[config.mk]
export PLATFORM = ihp-sg13g2
export DESIGN_NAME = adsr_env_flat
export DESIGN_NICKNAME = d
export VERILOG_FILES = /design/src/rtl/adsr_env_if.sv /design/src/rtl/adsr_env.sv /design/src/flat_wrapper.sv
export SDC_FILE = /design/constraint.sdc
export NUM_CORES = 1
export LEC_CHECK = 0
export ABC_AREA = 1
export BUFFER_PORTS_ARGS = -buffer_cell sg13g2_buf_2
export CAP_MARGIN = 0
export CORE_MARGIN = 20
export CORE_UTILIZATION = 50
export CTS_CLUSTER_SIZE = 7
export DETAILED_ROUTE_END_ITERATION = 10
export PLACE_DENSITY = 0.68
export SYNTH_ARGS = -nofsm -noshare
export SYNTH_HDL_FRONTEND = slang
export SYNTH_SLANG_ARGS = --single-unit
export TNS_END_PERCENT = 30
[constraint.sdc]
create_clock -name clk -period 5.2 [get_ports clk]
set_clock_uncertainty 0.1 [all_clocks]
set_input_delay 1.04 -clock clk [delete_from_list [all_inputs] [get_ports clk]]
set_output_delay 1.04 -clock clk [all_outputs]
set_load 0.005 [all_outputs]
[src/rtl/adsr_env_if.sv]
`default_nettype none
// ============================================================================
//  Module   : adsr_env_if
//  Brief    : Gate/time/NCO/level signal bundle between voice logic and adsr_env
//  Revision : 1.0  initial release
// ============================================================================
interface adsr_env_if #(
    parameter int W = 7
);
    logic         gate;
    logic [W-1:0] attack_time;
    logic [W-1:0] decay_time;
    logic [W-1:0] sustain_level;
    logic [W-1:0] release_time;
    logic [W-1:0] env_scale;
    logic         env_ovflow;
    logic         env_dv;
    logic [W-1:0] env_time;
    logic         nco_rst;
    logic [W-1:0] env_level;
    logic         env_level_dv;
    logic         env_active;

    modport master (
        output gate, attack_time, decay_time, sustain_level, release_time,
        output env_scale, env_ovflow, env_dv,
        input  env_time, nco_rst, env_level, env_level_dv, env_active
    );

    modport slave (
        input  gate, attack_time, decay_time, sustain_level, release_time,
        input  env_scale, env_ovflow, env_dv,
        output env_time, nco_rst, env_level, env_level_dv, env_active
    );
endinterface
`default_nettype wire

[src/rtl/adsr_env.sv]
`default_nettype none
// ============================================================================
//  Module   : adsr_env
//  Brief    : ADSR envelope sequencer driving an NCO ramp, one level per sample
//  Revision : 1.0  initial release
// ============================================================================
module adsr_env #(
    parameter int W = 7
) (
    input  wire logic  clk,
    input  wire logic  rst,
    adsr_env_if.slave  bus
);
    localparam logic [2:0]   c_IDLE    = 3'd0;
    localparam logic [2:0]   c_ATTACK  = 3'd1;
    localparam logic [2:0]   c_DECAY   = 3'd2;
    localparam logic [2:0]   c_SUSTAIN = 3'd3;
    localparam logic [2:0]   c_RELEASE = 3'd4;
    localparam int           c_W2      = 2 * W;
    localparam logic [W-1:0] c_MAX     = {W{1'b1}};

    logic         r_gate_q;
    logic [2:0]   r_state;
    logic [2:0]   w_next_state;
    logic         w_gate_move;
    logic         r_nco_rst;
    logic [W-1:0] r_level;
    logic [W-1:0] w_level_nxt;
    logic [W-1:0] r_rel_start;
    logic         r_level_dv;
    logic         w_rise;
    logic         w_fall;
    logic         w_dv;
    logic         w_seg_end;
    logic [W-1:0] w_dec_span;
    logic [c_W2-1:0] w_dec_prod;
    logic [c_W2-1:0] w_rel_prod;

    assign w_rise    = bus.gate & ~r_gate_q;
    assign w_fall    = ~bus.gate & r_gate_q;
    // The NCO is being restarted during the pulse cycle, so its strobe is stale.
    assign w_dv      = bus.env_dv & ~r_nco_rst;
    assign w_seg_end = w_dv & bus.env_ovflow;

    assign w_dec_span = c_MAX - bus.sustain_level;
    assign w_dec_prod = c_W2'(w_dec_span) * c_W2'(bus.env_scale);
    assign w_rel_prod = c_W2'(r_rel_start) * c_W2'(bus.env_scale);

    always_comb begin
        w_next_state = r_state;
        w_gate_move  = 1'b0;
        case (r_state)
            c_IDLE: begin
                if (w_rise) begin
                    w_next_state = c_ATTACK;
                    w_gate_move  = 1'b1;
                end
            end
            c_ATTACK: begin
                if (w_fall) begin
                    w_next_state = c_RELEASE;
                    w_gate_move  = 1'b1;
                end else if (w_seg_end) begin
                    w_next_state = c_DECAY;
                end
            end
            c_DECAY: begin
                if (w_fall) begin
                    w_next_state = c_RELEASE;
                    w_gate_move  = 1'b1;
                end else if (w_seg_end) begin
                    w_next_state = c_SUSTAIN;
                end
            end
            c_SUSTAIN: begin
                if (w_fall) begin
                    w_next_state = c_RELEASE;
                    w_gate_move  = 1'b1;
                end
            end
            c_RELEASE: begin
                if (w_rise) begin
                    w_next_state = c_ATTACK;
                    w_gate_move  = 1'b1;
                end else if (w_seg_end) begin
                    w_next_state = c_IDLE;
                end
            end
            default: w_next_state = c_IDLE;
        endcase
    end

    // Segment end snaps to the exact target so rounding never leaves a residue.
    always_comb begin
        w_level_nxt = r_level;
        case (r_state)
            c_ATTACK:  w_level_nxt = bus.env_ovflow ? c_MAX : bus.env_scale;
            c_DECAY:   w_level_nxt = bus.env_ovflow ? bus.sustain_level
                                                    : c_MAX - w_dec_prod[c_W2-1:W];
            c_SUSTAIN: w_level_nxt = bus.sustain_level;
            c_RELEASE: w_level_nxt = bus.env_ovflow ? '0
                                                    : r_rel_start - w_rel_prod[c_W2-1:W];
            default:   w_level_nxt = '0;
        endcase
    end

    always_ff @(posedge clk) begin
        if (rst) begin
            r_gate_q    <= 1'b0;
            r_state     <= c_IDLE;
            r_nco_rst   <= 1'b0;
            r_level     <= '0;
            r_rel_start <= '0;
            r_level_dv  <= 1'b0;
        end else begin
            r_gate_q   <= bus.gate;
            r_state    <= w_next_state;
            r_nco_rst  <= (w_next_state != r_state) &&
                          ((w_next_state == c_ATTACK) || (w_next_state == c_DECAY) ||
                           (w_next_state == c_RELEASE));
            r_level_dv <= w_dv;
            if (w_dv && !w_gate_move) begin
                r_level <= w_level_nxt;
            end
            if ((w_next_state == c_RELEASE) && (r_state != c_RELEASE)) begin
                r_rel_start <= r_level;
            end
        end
    end

    always_comb begin
        case (r_state)
            c_ATTACK:  bus.env_time = bus.attack_time;
            c_DECAY:   bus.env_time = bus.decay_time;
            c_RELEASE: bus.env_time = bus.release_time;
            default:   bus.env_time = '0;
        endcase
    end

    assign bus.nco_rst      = r_nco_rst;
    assign bus.env_level    = r_level;
    assign bus.env_level_dv = r_level_dv;
    assign bus.env_active   = (r_state != c_IDLE);
endmodule
`default_nettype wire

[src/flat_wrapper.sv]
// flat-port wrapper written by rule: the top's interface ports become plain ports
module adsr_env_flat 
#(
    parameter int W = 7
)
  (clk, rst, bus_gate, bus_attack_time, bus_decay_time, bus_sustain_level, bus_release_time, bus_env_scale, bus_env_ovflow, bus_env_dv, bus_env_time, bus_nco_rst, bus_env_level, bus_env_level_dv, bus_env_active);
  adsr_env_if #(.W(W)) bus_i ();
  input  wire logic clk;
  input  wire logic rst;
  input wire logic [$bits(bus_i.gate)-1:0] bus_gate;
  input wire logic [$bits(bus_i.attack_time)-1:0] bus_attack_time;
  input wire logic [$bits(bus_i.decay_time)-1:0] bus_decay_time;
  input wire logic [$bits(bus_i.sustain_level)-1:0] bus_sustain_level;
  input wire logic [$bits(bus_i.release_time)-1:0] bus_release_time;
  input wire logic [$bits(bus_i.env_scale)-1:0] bus_env_scale;
  input wire logic [$bits(bus_i.env_ovflow)-1:0] bus_env_ovflow;
  input wire logic [$bits(bus_i.env_dv)-1:0] bus_env_dv;
  output wire logic [$bits(bus_i.env_time)-1:0] bus_env_time;
  output wire logic [$bits(bus_i.nco_rst)-1:0] bus_nco_rst;
  output wire logic [$bits(bus_i.env_level)-1:0] bus_env_level;
  output wire logic [$bits(bus_i.env_level_dv)-1:0] bus_env_level_dv;
  output wire logic [$bits(bus_i.env_active)-1:0] bus_env_active;
  assign bus_i.gate = bus_gate;
  assign bus_i.attack_time = bus_attack_time;
  assign bus_i.decay_time = bus_decay_time;
  assign bus_i.sustain_level = bus_sustain_level;
  assign bus_i.release_time = bus_release_time;
  assign bus_i.env_scale = bus_env_scale;
  assign bus_i.env_ovflow = bus_env_ovflow;
  assign bus_i.env_dv = bus_env_dv;
  assign bus_env_time = bus_i.env_time;
  assign bus_nco_rst = bus_i.nco_rst;
  assign bus_env_level = bus_i.env_level;
  assign bus_env_level_dv = bus_i.env_level_dv;
  assign bus_env_active = bus_i.env_active;
  adsr_env #(.W(W)) u_core (.clk(clk), .rst(rst), .bus(bus_i));
endmodule
==> results of run 1 <==
==> worst max-delay path, delay by kind of cell <==
family,cells,cell delay [ns]
AO/OA/AOI/OAI,2,0.17
AND/OR/NAND/NOR,17,1.13
XOR/XNOR,7,1.00
buffers and inverters,3,0.37
==> worst paths after layout <==
check / from / cells past startpoint / end
max: bus_env_scale[5] / 29 / u_core.bus.env_level[6]
max reg2reg: u_core.r_rel_start[3] / 31 / u_core.bus.env_level[5]
min: u_core.bus.nco_rst / 1 / u_core.bus.env_level_dv
min reg2reg: u_core.bus.nco_rst / 1 / u_core.bus.env_level_dv
==> registers in the layout, summed over array words and instances (netlist names) <==
name / count
u_core.bus.env_level: 7
u_core.r_state: 3
u_core.r_gate_q: 1
u_core.r_rel_start: 7
u_core.bus.nco_rst: 1
u_core.bus.env_level_dv: 1
==> area by class of cell <==
| cell class | instances | area [um^2] |
|---|---|---|
| Timing Repair Buffer | 78 | 668 |
| Multi-Input combinational cell | 699 | 6640 |
| Sequential cell | 20 | 980 |
| Inverter | 106 | 602 |
| Clock buffer | 5 | 72.6 |
| Tie cell | 20 | 145 |
| Fill cell | 1130 | 7850 |
==> layer usage <==
metal / up-vias / share of wire [%]
Metal5: - / 0
Metal4: 0 / 2.3
Metal3: 83 / 44
Metal2: 2220 / 54
Metal1: 2834 / -
==> layout by cell type (no fill, tap or decap) <==
cell,instances
a21o_1,6
a21oi_1,61
a21oi_2,4
a221oi_1,1
a22oi_1,11
and2_1,14
and3_1,2
buf_1,22
buf_2,56
buf_4,5
dfrbpq_1,20
inv_1,94
inv_2,11
inv_4,1
nand2_1,168
nand2_2,41
nand2b_1,21
nand2b_2,2
nand3_1,63
nand3b_1,8
nand4_1,2
nor2_1,93
nor2_2,6
nor2b_1,24
nor2b_2,2
nor3_1,16
nor4_1,5
o21ai_1,43
or2_1,4
tiehi,20
xnor2_1,64
xor2_1,38
==> kinds of logic (layout without fill, tap and decap cells) <==
family / Yosys count / in the layout / share of synthesized area [%]
AOI/OAI and AO/OA: 126 / 126 / 13.9
xor gates and xnor gates: 102 / 102 / 17.0
buffers and inverters: 137 / 189 / 12.6
DFF: 20 / 20 / 11.2
other: 1 / 20 / 0.0831
and+or+nand+nor: 471 / 471 / 45.2
==> through the flow <==
stage               setup slack [ns]  area [um^2]
floorplan                       1.89         8870
global placement                1.31         9040
detailed placement              1.27         9040
CTS                             1.45         9110
global route                    1.12         9110
finish                          1.43         9110
==> where the power goes <==
group          total (uW)  internal (uW)  switching [uW]
sequential            223            218            5.03
combinational         329            137             192
clock                68.3           35.3            32.6
==> summary.txt, run 1 <==
Run status
  – Status: complete, no violations

Global routing
  – Total track usage: 8.01%
  – GRT Max-Usage Layer: Metal2
  – Vias in the first global route: 5006
  – Metal4 GRT Util: 0%
  – Metal3 usage: 12.8%
  – Metal2 GRT Util: 20.1%
  – Initial antenna violation count: 0
  – Remaining Overflow, GRT: 0
  – Global-route wire length before repair: 28.4 mm
  – Largest net degree at the start of global routing: 9

Clock tree
  – H-tree levels: 2
  – Worst-Skew Late Latency: 0.19 ns
  – Clock-pin slew on the worst setup and hold paths: 0.04 ns
  – # hold bufs at CTS: 0
  – Total CTS buffers: 5
  – Root buf cell: buf_4
  – Post CTS Setup Buffer Count: 0
  – Cts repair resizes: 0
  – Clock tree from TritonCTS: built
  – Maximum buffer depth of the clock tree: 2
  – Clk sinks: 20

Power
  – Total Power: 620 uW
  – Leak: 0.505 uW
  – PwrDens: 68.0 nW/um^2
  – Peak supply drop: 1.14 mV

Hold path
  – HP Class: flop to flop

Setup path
  – Slowest CP cell: buf_1
  – Worst path required time: 5.17 ns
  – Max stage delay on crit path: 0.19 ns
  – Crit path launch type: input port
  – Cell mode on critical path: nand2_1
  – R2R setup slack: 2.29 ns
  – Critical Path Sink Type: flop
  – Critical path type: input port to flop
  – Critical Path Fanout Max: 8
  – Worst EP arrival: 3.74 ns

STA
  – Slew headroom: 82.0%
  – Setup repair after global routing missed its margin: no
  – Max Freq: 266 MHz
  – Fin. max-slew vios: 0
  – Max-fanout violation count: 0
  – Final Hold Viols: 0
  – Setup TNS: 0 ns
  – # setup viols final: 0
  – WHS: 0.189 ns
  – Crit share post-route: 72.4%
  – Final Critical Period: 3.77 ns
  – Slew @ Worst Pin: 0.450 ns

Placement
  – Port buffer count: 56
  – RePlAce Congestion: 0.588
  – Placed insts: 923
  – Placed wire-length estimate: 14.9 mm

Logic synthesis
  – Register area share after synthesis: 11.2%
  – Gate Count Post-Synth: 857
  – Seq cells post-synth: 20
  – Post-synth top area cell: nand2_1
  – Largest cells by area after synthesis: nand2_1 (14%), dfrbpq_1 (11%), xnor2_1 (11%)
  – Commonest cells in the netlist: nand2_1 (168), inv_1 (94), nor2_1 (93)
  – Prevailing post-synth register cell: dfrbpq_1
  – Post-Syn Area per Cell: 10.2 um^2
  – Ys Warns: 1
  – Cell with the most instances after synthesis: nand2_1
  – Mapped Area: 8730 um^2
  – Unique masters post-synth: 35
  – Area fraction of the dominant cell type after synthesis: 14.0%

Floorplanning
  – Initial core utilization: 51.5%
  – I/O pins: 57
  – Die area: 29600 um^2
  – Die H: 172 um
  – Die W: 172 um
  – Tap Cells: 0
  – Site Rows: 34
  – Core Region: 17000 um^2

Drt
  – WL final: 17.5 mm
  – WL per Instance: 18.9 um
  – DR WL Metal4: 399 um
  – Initial drt markers: 168
  – DRT Metal2 WL: 9.42 mm
  – Metal3 wire length: 7.68 mm
  – Routed vias/inst: 5.54
  – DRC: 0
  – TritonRoute pass-1 iters: 4
  – Antenna-violating nets left: 0
  – Vias post-DR: 5137

Cells and area
  – Post-Layout Cell Count: 928
  – Area added between synthesis and finish: 4.32%
  – # nets final: 970
  – Layout cell share with drive strength beyond 1: 13.8%
  – Core Util, Final: 53.7%
  – # diodes: 0

Run
  – Max-cap violations: 0
Note: power is estimated with default switching activity, not from simulation.
==> run 2: changes to the inputs <==
--- a/config.mk
+++ b/config.mk
@@ -5,14 +5,14 @@
 export SDC_FILE = /design/constraint.sdc
 export NUM_CORES = 1
 export LEC_CHECK = 0
-export ABC_AREA = 1
+export ABC_AREA = 0
 export BUFFER_PORTS_ARGS = -buffer_cell sg13g2_buf_2
 export CAP_MARGIN = 0
 export CORE_MARGIN = 20
 export CORE_UTILIZATION = 50
 export CTS_CLUSTER_SIZE = 7
 export DETAILED_ROUTE_END_ITERATION = 10
-export PLACE_DENSITY = 0.68
+export PLACE_DENSITY = 0.7
 export SYNTH_ARGS = -nofsm -noshare
 export SYNTH_HDL_FRONTEND = slang
 export SYNTH_SLANG_ARGS = --single-unit
==> constraint.sdc (replaced) <==
create_clock -name clk -period 3.1 [get_ports clk]
set_clock_uncertainty 0.1 [all_clocks]
set_input_delay 0.62 -clock clk [delete_from_list [all_inputs] [get_ports clk]]
set_output_delay 0.62 -clock clk [all_outputs]
set_load 0.005 [all_outputs]
==> run 2 against run 1 <==
First-iteration DRC count grew 76%. Combinational power grew 120%. Clock power grew to 2.7 times the previous value. Largest cell class unchanged. Critical endpoint is now u_core.bus.env_level[5]. Cell count rose by 40%. Sequential power is 66% higher. Design area is 45% higher. Critical path type unchanged. Global-route usage increased by 1.9 points. Routed wire length is 42% higher. Via count up 43%. The run now ends with setup timing unresolved. Register-to-register slack lost 2.5 ns. Critical path depth shrank 6. Die area up 9.7%.
==> summary.txt, run 2 <==
Global routing
  – Initial antenna violation count: 0
  – Vias in the first global route: 7136
  – Global-route wire length before repair: 40.2 mm
  – Remaining Overflow, GRT: 0
  – Largest net degree at the start of global routing: 9
  – Total track usage: 9.91%

Logic synthesis
  – Gate Count Post-Synth: 917
  – Seq cells post-synth: 20
  – Register area share after synthesis: 9.95%
  – Mapped Area: 9850 um^2
  – Area fraction of the dominant cell type after synthesis: 14.7%
  – Post-synth top area cell: xnor2_1
  – Cell with the most instances after synthesis: nand2_1
  – Ys Warns: 1
  – Largest cells by area after synthesis: xnor2_1 (15%), dfrbpq_1 (10%), o21ai_1 (9.4%)
  – Unique masters post-synth: 34
  – Prevailing post-synth register cell: dfrbpq_1
  – Commonest cells in the netlist: nand2_1 (125), o21ai_1 (102), xnor2_1 (100)
  – Post-Syn Area per Cell: 10.7 um^2

Setup path
  – Critical Path Fanout Max: 6
  – Critical Path Sink Type: flop
  – Crit path launch type: input port
  – Critical path type: input port to flop
  – Worst path required time: 3.02 ns
  – Worst EP arrival: 3.34 ns

Placement
  – Port buffer count: 56
  – RePlAce Congestion: 0.579
  – Placed wire-length estimate: 20.3 mm

Run status
  – Violated checks: setup timing
  – Status: complete, but fails checks

STA
  – Final Hold Viols: 0
  – Fin worst setup slack: -0.329 ns
  – Max Freq: 292 MHz
  – Slew headroom: 86.2%
  – Max-fanout violation count: 0
  – Slew @ Worst Pin: 0.346 ns
  – Crit share post-route: 111%
  – # setup viols final: 5
  – Setup repair after global routing missed its margin: yes
  – Final Critical Period: 3.43 ns
  – WHS: 0.208 ns
  – Fin. max-slew vios: 0

Clock tree
  – # hold bufs at CTS: 0
  – Clock-pin slew on the worst setup and hold paths: 0.03 ns
  – Clock tree from TritonCTS: built
  – Total CTS buffers: 5
  – H-tree levels: 2
  – Clk sinks: 20
  – Maximum buffer depth of the clock tree: 2
  – Root buf cell: buf_8
  – Worst-Skew Late Latency: 0.14 ns

Floorplanning
  – Tap Cells: 0
  – I/O pins: 57
  – Core Region: 19100 um^2
  – Die W: 180 um
  – Site Rows: 36
  – Die area: 32500 um^2
  – Die H: 180 um
  – Initial core utilization: 51.6%

Drt
  – Routed vias/inst: 5.64
  – Initial drt markers: 296
  – WL final: 24.8 mm
  – Vias post-DR: 7337
  – WL per Instance: 19.1 um
  – DRC: 0
  – Antenna-violating nets left: 0
  – DRT Metal2 WL: 12.4 mm
  – TritonRoute pass-1 iters: 5
  – Metal3 wire length: 11.3 mm
  – DR WL Metal4: 1.19 mm

Cells and area
  – Area added between synthesis and finish: 33.9%
  – Most frequent cells in the layout: buf_1 (319), nand2_1 (119), o21ai_1 (102)
  – # diodes: 0
  – # nets final: 1343
  – Reg area: 980 um^2
  – Layout cell share with drive strength beyond 1: 11.6%
  – Area of the multi-input gates: 8210 um^2
  – Commonest non-fill, non-tap cell in the layout: buf_1
  – Core Util, Final: 69.1%
  – Fillers: 1036

Hold path
  – HP Class: flop to flop

Run
  – Max-cap violations: 0

Power
  – Leak: 0.438 uW
  – Total Power: 1280 uW
  – PwrDens: 97.3 nW/um^2
  – Peak supply drop: 2.10 mV
run 2: cell types whose count changed in the layout (fill, tap and decap cells not counted), moves of 34 or more:
cell     change
inv_1       -67
nand2_1     -49
nand3_1     -42
o21ai_1     +59
nand2_2     -34
buf_2       +35
buf_1      +297
xnor2_1     +36
run 2: area by class of cell:
type / count / area share, %
Inverter: 27 / 1.11
Tie cell: 20 / 1.10
Timing Repair Buffer: 429 / 27.2
Sequential cell: 20 / 7.43
Clock buffer: 5 / 0.894
Multi-Input combinational cell: 800 / 62.3
run 2: final timing paths:
path / from / end / slack (ns) / depth (start not counted)
worst max-delay path: bus_env_scale[6] / u_core.bus.env_level[5] / -0.33 / 23
worst min-delay path: u_core.bus.env_level[1] / u_core.r_rel_start[1] / 0.21 / 2
worst max register to register: u_core.r_rel_start[2] / u_core.bus.env_level[5] / -0.16 / 23
worst min register to register: u_core.bus.env_level[1] / u_core.r_rel_start[1] / 0.21 / 2
run 2: stage by stage:
stage	cell area [um^2]	TNS, ns	std cells	setup slack (ns)
floorplan	9990	-0.695	936	-0.283
global placement	12400	-2.31	1250	-0.432
detailed placement	12400	-2.78	1250	-0.537
CTS	13100	-1.03	1293	-0.215
global route	13200	-2.71	1301	-0.569
finish	13200	-1.20	1301	-0.329
run 2: repair_timing:
action | in CTS | in global routing
endpoints found under the setup margin | 7 | 7
resized for setup | 53 | 7
pin swaps | 70 | 23
setup buffers | 38 | 8
run 2: cells by family after synthesis:
family | synth area share (%)
and+or+nand+nor | 35.1
xor gates and xnor gates | 19.0
muxes | 1.66
buffers and inverters | 8.13
other | 0.0737
DFF | 9.95
AOI/OAI and AO/OA | 26.1
run 2: worst max-delay path: stages:
cell and delay, ns:
buf_16 0.06, xnor2_1 0.11, a221oi_1 0.18, o21ai_1 0.11
xnor2_1 0.18, a221oi_1 0.23, buf_2 0.14, nor2_2 0.06
a22oi_1 0.10, o21ai_1 0.08, xnor2_1 0.17, xor2_1 0.16
buf_2 0.13, buf_1 0.08, nand3_1 0.07, o21ai_1 0.05
a221oi_1 0.05, buf_2 0.11, a221oi_1 0.13, nand3_1 0.15
xnor2_1 0.13, a221oi_1 0.15, a21oi_1 0.08
run 2: layer usage:
layer | global-route usage (%) | part of all wire, %
Metal3 | 16.5 | 45
Metal2 | 23.9 | 50
Metal5 | 0 | 0
Metal4 | 0.151 | 4.8
run 2: power breakdown:
| group | internal (uW) | total, uW | switching, uW |
|---|---|---|---|
| logic | 334 | 727 | 393 |
| clock network | 119 | 185 | 65.8 |
| registers | 365 | 371 | 6.51 |
| total | 818 | 1280 | 465 |
==> run 3: changes to the inputs <==
--- a/config.mk
+++ b/config.mk
@@ -12,6 +12,7 @@
 export CORE_UTILIZATION = 50
 export CTS_CLUSTER_SIZE = 7
 export DETAILED_ROUTE_END_ITERATION = 10
+export MAX_ROUTING_LAYER = Metal4
 export PLACE_DENSITY = 0.7
 export SYNTH_ARGS = -nofsm -noshare
 export SYNTH_HDL_FRONTEND = slang
==> run 3 against run 2 <==
The flow still finishes with violations (setup timing). Routed wire length grew 0.14%. Register-to-register slack is essentially flat. Total power is essentially flat. Critical endpoint unchanged. Critical path depth is the same. Critical path type unchanged. Global-route usage grew 3.9 points. Clock-buffer cell count is the same. Die area is the same. Non-clock buffer count is the same.
==> summary.txt, run 3 (synthesis results as in run 2) <==
Cells and area
  – Commonest non-fill, non-tap cell in the layout: buf_1
  – # diodes: 0
  – Layout cell share with drive strength beyond 1: 11.6%
  – Most frequent cells in the layout: buf_1 (319), nand2_1 (119), o21ai_1 (102)
  – Area added between synthesis and finish: 33.9%
  – # nets final: 1343
  – Core Util, Final: 69.1%
  – Fin area: 13200 um^2

Clock tree
  – Root buf cell: buf_8
  – Total CTS buffers: 5
  – Clk sinks: 20
  – Worst-Skew Late Latency: 0.14 ns
  – Maximum buffer depth of the clock tree: 2
  – Clock tree from TritonCTS: built
  – Clock-pin slew on the worst setup and hold paths: 0.03 ns
  – H-tree levels: 2
  – # hold bufs at CTS: 0

Setup path
  – Critical Path Sink Type: flop
  – Crit path launch: bus_env_scale[6]
  – Critical path type: input port to flop
  – Max stage delay on crit path: 0.23 ns
  – Slowest CP cell: a221oi_1
  – Critical Path Fanout Max: 6
  – Crit path launch type: input port
  – Cell mode on critical path: a221oi_1
  – Worst-path cell chain: buf_16 -> xnor2_1 -> a221oi_1 -> o21ai_1 -> xnor2_1 -> a221oi_1 -> buf_2 -> nor2_2 -> a22oi_1 -> o21ai_1 -> xnor2_1 -> xor2_1 -> buf_2 -> buf_1 -> nand3_1 -> o21ai_1 -> a221oi_1 -> buf_2 -> a221oi_1 -> nand3_1 -> xnor2_1 -> a221oi_1 -> a21oi_1
  – Worst R2R Start: u_core.r_rel_start[2]
  – Worst path required time: 3.02 ns
  – Worst EP arrival: 3.34 ns

Global routing
  – Global-route wire length before repair: 40.3 mm
  – Vias in the first global route: 7183
  – Initial antenna violation count: 0
  – Largest net degree at the start of global routing: 9
  – Remaining Overflow, GRT: 0
  – Total track usage: 13.8%

Power
  – Leak: 0.438 uW
  – Peak supply drop: 2.10 mV
  – PwrDens: 97.3 nW/um^2

Drt
  – Vias post-DR: 7359
  – WL per Instance: 19.1 um
  – DRC: 0
  – Initial drt markers: 280
  – Antenna-violating nets left: 0
  – WL final: 24.9 mm
  – TritonRoute pass-1 iters: 5
  – Routed vias/inst: 5.66

Floorplanning
  – Initial core utilization: 51.6%
  – Die area: 32500 um^2
  – Die H: 180 um
  – Tap Cells: 0
  – Core Region: 19100 um^2
  – Site Rows: 36
  – Die W: 180 um
  – I/O pins: 57

STA
  – Setup repair after global routing missed its margin: yes
  – Slew headroom: 86.3%
  – Fin worst setup slack: -0.327 ns
  – Max Freq: 292 MHz
  – Slew @ Worst Pin: 0.343 ns
  – Max-fanout violation count: 0
  – Final Critical Period: 3.43 ns
  – Fin. max-slew vios: 0
  – Crit share post-route: 111%
  – # setup viols final: 6
  – Final Hold Viols: 0

Placement
  – RePlAce Congestion: 0.727
  – Area after DPL: 12400 um^2
  – Port buffer count: 56
  – Placed wire-length estimate: 20.3 mm

Run status
  – Violated checks: setup timing
  – Status: complete, but fails checks

Hold path
  – HP Class: flop to flop
  – Hold_sp: u_core.bus.env_level[1]

Run
  – Max-cap violations: 0
==> run 3: cell counts in the layout (fill, tap and decap cells not counted) <==
No cell type changed its count.
==> run 3: layer usage <==
metal   wire length (um)  global-route usage (%)  up-vias  share of wire [%]
Metal5                 0                       -        -                  0
Metal3             11300                    16.4      244                 46
Metal2             12400                    24.0     3223                 50
Metal4              1190                   0.151        0                4.8
Metal1                 -                       -     3892                  -
==> run 3: repair_timing <==
| item | 4_1_cts | 5_1_grt |
|---|---|---|
| setup endpoints to repair | 7 | 7 |
| pin swaps | 70 | 23 |
| resized for setup | 53 | 7 |
| setup buffers | 38 | 8 |
==> run 3: path summary, 6_finish.rpt <==
path,end,slack (ns),depth (start not counted)
setup / recovery,u_core.bus.env_level[5],-0.33,23
hold / removal,u_core.r_rel_start[1],0.21,2
setup reg to reg,u_core.bus.env_level[5],-0.15,23
hold reg to reg,u_core.r_rel_start[1],0.21,2
==> run 3: layout make-up <==
type | instances | area, um^2
clock buffer | 5 | 118
inverter | 27 | 147
sequential | 20 | 980
timing repair buffer | 429 | 3590
multi-input combinational | 800 | 8210
fill | 1036 | 5880
tie | 20 | 145
==> run 3: where the power goes <==
part | internal (uW) | total [uW] | switching, uW
sequential | 365 | 371 | 6.59
clock | 119 | 184 | 65.1
combinational | 334 | 728 | 394
==> run 3: per-stage QoR <==
stage          hold WS, ns  setup slack, ns  power, uW  cells  setup TNS (ns)
2_1_floorplan        0.186           -0.283        812    936          -0.695
3_3_place_gp         0.200           -0.432       1030   1250           -2.31
3_5_place_dp         0.194           -0.537       1040   1250           -2.78
4_1_cts              0.201           -0.215       1270   1293           -1.03
5_1_grt              0.234           -0.569       1370   1301           -2.70
6_report             0.209           -0.327       1280   1301           -1.25
==> run 3: worst max-delay path, delay by kind of cell <==
family / cells / cell delay, ns
AND/OR/NAND/NOR: 3 / 0.28
XOR/XNOR: 5 / 0.75
buffers and inverters: 5 / 0.52
AO/OA/AOI/OAI: 10 / 1.17
